<file path="config.mk">
export PLATFORM = ihp-sg13g2
export DESIGN_NAME = reg_file
export DESIGN_NICKNAME = d
export VERILOG_FILES = /design/src/rtl/reg_file.sv
export SDC_FILE = /design/constraint.sdc
export NUM_CORES = 2
export LEC_CHECK = 0
export BUFFER_PORTS_ARGS = -buffer_cell sg13g2_buf_4
export CORE_UTILIZATION = 30
export DETAILED_ROUTE_END_ITERATION = 10
export PLACE_DENSITY_LB_ADDON = 0.1
export SLEW_MARGIN = 20
export SYNTH_ARGS = -nofsm -noshare
export SYNTH_HDL_FRONTEND = slang
export SYNTH_SLANG_ARGS = --single-unit
</file>
<file path="constraint.sdc">
create_clock -name clk -period 4.2 [get_ports clk]
set_clock_uncertainty 0.1 [all_clocks]
set_input_delay 0.84 -clock clk [delete_from_list [all_inputs] [get_ports clk]]
set_output_delay 0.84 -clock clk [all_outputs]
set_load 0.05 [all_outputs]
</file>
<file path="src/rtl/reg_file.sv">
// Register file: 2**ADDR_WIDTH entries with x0 hard-wired to zero, two combinational read
// ports with optional same-cycle write forwarding, a registered debug read port and a
// free-running count of committed writes.
module reg_file #(
  parameter int unsigned DATA_WIDTH = 32,
  parameter int unsigned ADDR_WIDTH = 5,
  parameter bit          BYPASS     = 1'b1
) (
  input  logic                  clk,
  input  logic                  rst_n,
  input  logic                  RegWrite,
  input  logic [ADDR_WIDTH-1:0] rd,
  input  logic [DATA_WIDTH-1:0] write_data,
  input  logic [ADDR_WIDTH-1:0] rs1,
  input  logic [ADDR_WIDTH-1:0] rs2,
  output logic [DATA_WIDTH-1:0] read_data1,
  output logic [DATA_WIDTH-1:0] read_data2,
  input  logic [ADDR_WIDTH-1:0] dbg_addr,
  output logic [DATA_WIDTH-1:0] dbg_data,
  output logic [31:0]           write_count
);

  localparam int unsigned NumRegs = 2 ** ADDR_WIDTH;

  logic [DATA_WIDTH-1:0] regs_q [NumRegs];
  logic [DATA_WIDTH-1:0] dbg_data_q;
  logic [31:0]           write_count_q;

  logic write_en;
  logic fwd1;
  logic fwd2;

  // A write commits only outside reset and never to x0.
  assign write_en = rst_n && RegWrite && (rd != '0);

  // Forwarding is suppressed during reset so the ignored write never leaks onto the ports.
  assign fwd1 = BYPASS && write_en && (rs1 == rd);
  assign fwd2 = BYPASS && write_en && (rs2 == rd);

  // Register array: synchronous clear, then single write port.
  always_ff @(posedge clk) begin
    if (!rst_n) begin
      for (int unsigned i = 0; i < NumRegs; i++) begin
        regs_q[i] <= '0;
      end
    end else if (write_en) begin
      regs_q[rd] <= write_data;
    end
  end

  // Debug read samples pre-edge contents; write counter wraps naturally at 32 bits.
  always_ff @(posedge clk) begin
    if (!rst_n) begin
      dbg_data_q    <= '0;
      write_count_q <= '0;
    end else begin
      dbg_data_q <= (dbg_addr == '0) ? '0 : regs_q[dbg_addr];
      if (write_en) begin
        write_count_q <= write_count_q + 32'd1;
      end
    end
  end

  // Read port 1: x0 reads zero, otherwise forwarded or stored value.
  always_comb begin
    read_data1 = '0;
    if (rs1 != '0) begin
      read_data1 = fwd1 ? write_data : regs_q[rs1];
    end
  end

  // Read port 2: identical structure to port 1 so equal indices give equal data.
  always_comb begin
    read_data2 = '0;
    if (rs2 != '0) begin
      read_data2 = fwd2 ? write_data : regs_q[rs2];
    end
  end

  assign dbg_data    = dbg_data_q;
  assign write_count = write_count_q;

endmodule
</file>
After elaboration in Yosys (flattened, before gate mapping):

Memory sizes are Yosys's and may differ from the RTL's. A register that Yosys moved wholly into a read port is not among the register bits.
Index checks and enable logic that the tools add are counted.

* mux-type cells: 11
* bitwise operators: 1
* reduce and logical (&&, ||, !) cells: 10
* $add $sub $neg: 1
* equality and inequality tests: 2

Operator list (count)
* 32-bit 2-to-1 mux: 5
* 32-bit by 1-bit adder with 32-bit output (second input constant): 1
* 32-bit OR reduction: 1
* 5-bit nonzero test: 3
* 5-bit equality test: 2
* 5-bit zero test: 1
* 1-bit 2-to-1 mux: 5
* 5-bit 2-to-1 mux: 1
* 1-bit logical AND: 4
* 2-bit OR reduction: 1
* 1-bit inverter: 1

* memories: 1
* flip-flop bits (word level): 32
* word-level logic and storage cells: 27
* output and inout bits: 128
* input bits: 55
* RAM bits: 1024

Memory list
* regs_q: depth 32, bits a word 32, read ports 3, clocked after memory_dff 1, wr ports 32, RTL line 25 `logic [DATA_WIDTH-1:0] regs_q [NumRegs];`

Longest topological paths before layout:

* depth in word-level cells: 7
* mapped depth: 11
* depth with buffers taken out: 6

Worst setup path after synthesis:

No wires, ideal clock.

* path kind: input port to output port
* from: input port rs1[1]
* to: output port read_data1[24]
* cell stages on the path: 9
* buffers on the path: 5
* arrival time: 2.157 ns
* required time: 3.260 ns
* slack: 1.103 ns
* cell sequence: buf_4 buf_8 xor2_1 nor4_2 nand3_1 buf_4 buf_8 buf_4 a221oi_1

* cells in the longest elaborated chain, start to end: 4
* elaborated cells between the ends (all ways): 6
* those cells by class: 1 x eq/ne; 2 x mux; 2 x reduce/logical; 1 x memory

RTL lines
* start: declaration: RTL line 14 `input logic [ADDR_WIDTH-1:0] rs1,`
* branches (longest 3 deep; another with memory 32 x 32 bit)
* 32-bit 2-to-1 mux (*): RTL line 67 `if (rs1 != '0) begin`
* end: declaration: RTL line 16 `output logic [DATA_WIDTH-1:0] read_data1,`

Mark *: on every way between the ends.

Worst setup path after layout:

* from: input port rs1[1]
* to: output port read_data1[8]

The elaborated chain is that of the path after synthesis.

==> key figures <==
Critical path
  – Start of the worst register-to-register path: regs_q[29][20]
  – End of the worst register-to-register path: dbg_data[20]
  – Slack of the worst reg-to-reg path: 2.07 ns
  – Worst endpoint data arrival time: 3.09 ns
  – Crit path launch type: input port
  – Class of the most critical setup path: in -> out
  – Crit end category: output pin
  – Maximum fanout count along the critical path: 8
  – Required time at the worst-slack endpoint: 3.26 ns
  – Length in cells of the worst reg-to-reg path: 6

Layout
  – Syn-to-layout area delta: 8.59%
  – Most common cell after layout, fill and taps aside: nand2_1
  – Most frequent cells in the layout: nand2_1 (2118), o21ai_1 (1075), dfrbpq_1 (1056), tiehi (1056), buf_1 (941)
  – Final cell count without fillers: 8824
  – Share of the core filled with cells in the final layout: 0.327
  – Ratio of cells with drive above 1 in the final layout: 0.0764
  – Fin nets: 8875
  – Fill count: 28900

Global routing
  – Aggregate global-route resource usage: 0.113
  – GRT overflow: 0
  – Largest net degree at the start of global routing: 17
  – First-pass GRT wire length: 594000 um
  – Vias in the first global route: 59200
  – Antenna violations before repair: 11

Timing
  – Finish-stage setup viols: 0
  – Final Max Tran Viols: 0
  – Worst hold margin: 0.214 ns
  – Portion of the clock cycle consumed by the worst path in the final layout: 0.961
  – Headroom to the max-slew limit: 0.437
  – Pins over their fanout limit: 1
  – Slew @ Worst Pin: 1.41 ns
  – Post-route setup TNS: 0 ns
  – Min Clock Period, post-route: 4.03 ns
  – Fin. Hold Viols: 0
  – Maximum achievable frequency: 248 MHz

Outcome
  – Status: finished with violations
  – Violated checks: max-fanout violations

Die
  – Die area: 494000 um2
  – Core Area: 444000 um2
  – Die height: 703 um
  – Number of ports placed on the die boundary: 183
  – Row count: 176
  – Initial standard-cell utilization of the core: 0.301
  – Horizontal die dimension: 703 um
  – Tap cell count: 0

Clocking
  – H-tree lvl count: 5
  – Sink Count: 1056
  – Clock buffers created by TritonCTS: 181
  – TritonCTS clock tree: built
  – Register clock-pin slew on the reported worst setup and hold paths: 0.03 ns
  – CTS root buf: buf_16
  – Number of buffers between clock root and the deepest sink: 4
  – Quantity of hold-fixing buffers added after cts: 0
  – Clock latency at the later pin of the worst-skew pair: 0.46 ns

Synthesis
  – Post-synthesis instance total: 8029
  – Sequential-to-total area share from yosys stat: 0.386
  – Number of synthesized register bits: 1056
  – Synthesized area: 134000 um2
  – Yosys warnings: 1
  – Post-synth cell types: 37
  – Mean instance size in the synthesized netlist: 16.7 um2
  – Post-synth top flop: dfrbpq_1

Route
  – Number of detailed-routing iterations run before antenna repair: 5
  – Total number of vias: 60100
  – Initial DRC count: 4255
  – Final wirelength: 445000 um
  – Wire length per cell: 50.5 um
  – Routed Antenna Nets: 0
  – Vias per inst: 6.81
  – Remaining design rule violation count: 0

Pwr
  – Power per cell area: 180 nW/um2
  – Lkg Pwr: 19300 nW
  – Post-route total power: 0.0262 W
  – Worst VDD drop: 11.8 mV

Placement
  – Final HPWL from detailed placement: 352000 um
  – Buffers added on ports: 182
  – Gpl congestion: 0.487
  – Placed instance count: 8636

Min path
  – Min-Delay Path Depth: 2
  – Worst min-delay path category: reg -> reg
  – Worst Hold Launch: regs_q[4][25]
  – Endpoint of the worst hold-timing path: regs_q[4][25]

Job
  – Maximum capacitance violations: 0
power breakdown:
group	switching (W)	internal, W
logic	0.00134	0.00101
clock network	0.00359	0.00642
registers	0.0000535	0.0137
synth_stat cells, types with 4 or more instances:
master	instances	area (um2)
or3_1	9	114
o21ai_1	1075	9750
inv_1	43	234
or2_1	15	136
a22oi_1	155	1680
nand4_1	35	381
dfrbpq_1	1056	51700
nor3_1	28	254
and3_1	5	63.5
buf_2	215	1950
nand3_1	96	871
buf_8	113	2670
xor2_1	19	276
nor2_1	78	566
and4_1	4	58.1
a21o_1	9	114
mux4_1	611	23300
nor4_1	5	54.4
nor4_2	20	435
a21oi_1	77	699
nand2b_1	73	662
and2_1	41	372
buf_1	1293	9380
xnor2_1	19	276
nor2b_1	96	871
mux2_1	320	5810
nand2_1	2118	15400
a221oi_1	167	2420
buf_4	222	3220
repair_timing:
item | in CTS | in global routing
setup buffers | 0 | 1
endpoints found under the setup margin | 6 | 11
pin swaps | 1 | 8
resized for setup | 8 | 18
how the worst max path moves through the flow:
stage | startpoint | endpoint | slack, ns | cells after the start
CTS | rs1[3] | read_data1[13] | 0.003 | 13
detailed placement | rs1[2] | read_data1[17] | -0.20 | 10
finish | rs1[1] | read_data1[8] | 0.17 | 10
global placement | rs1[2] | read_data1[17] | -0.18 | 10
global route | rs1[1] | read_data1[12] | -0.001 | 10
floorplan | rs1[1] | read_data1[24] | 1.10 | 9
through the flow:
stage	cell area [um2]	setup slack (ns)
global route	145000	-0.00120
detailed placement	137000	-0.197
CTS	145000	0.00316
floorplan	142000	1.10
finish	145000	0.166
global placement	137000	-0.178
registers in the layout (all words and copies together), names as in the netlist:
signal and flops:
write_count 32, regs_q 992, dbg_data 32
cell families (layout without fill, tap and decap cells):
| logic type | after synthesis | in the layout | share of synthesized area |
|---|---|---|---|
| AOI/OAI and AO/OA | 1485 | 1485 | 0.110 |
| xor gates and xnor gates | 38 | 38 | 0.00412 |
| buffers and inverters | 1887 | 1625 | 0.130 |
| DFF | 1056 | 1056 | 0.386 |
| muxes | 931 | 931 | 0.217 |
| other | 1 | 1058 | 0.0000542 |
| and+or+nand+nor | 2631 | 2631 | 0.152 |
layout make-up:
type                       instances  area (um2)  share of cell area
clock buffer                     185        8390              0.0577
inverter                          44         241             0.00166
timing repair buffer            1396       12600              0.0870
multi-input combinational       5085       64700               0.445
sequential                      1056       51700               0.356
antenna                            2        10.9           0.0000749
tie                             1056        7660              0.0527
routing by layer:
metal	track usage	vias up	wire (um)
Metal1	-	29100	-
Metal2	0.257	29200	217000
Metal3	0.196	1721	212000
Metal4	0.00137	43	15400
Metal5	0.000150	-	561
worst max-delay path, cell delays in order:
cell and delay [ns]:
buf_4 0.15, buf_4 0.18, buf_2 0.20, buf_4 0.21, buf_1 0.24, mux4_1 0.15, mux2_1 0.12, a221oi_1 0.09
a221oi_1 0.56, buf_4 0.31
No activity file was read; power rests on OpenSTA's default activity.
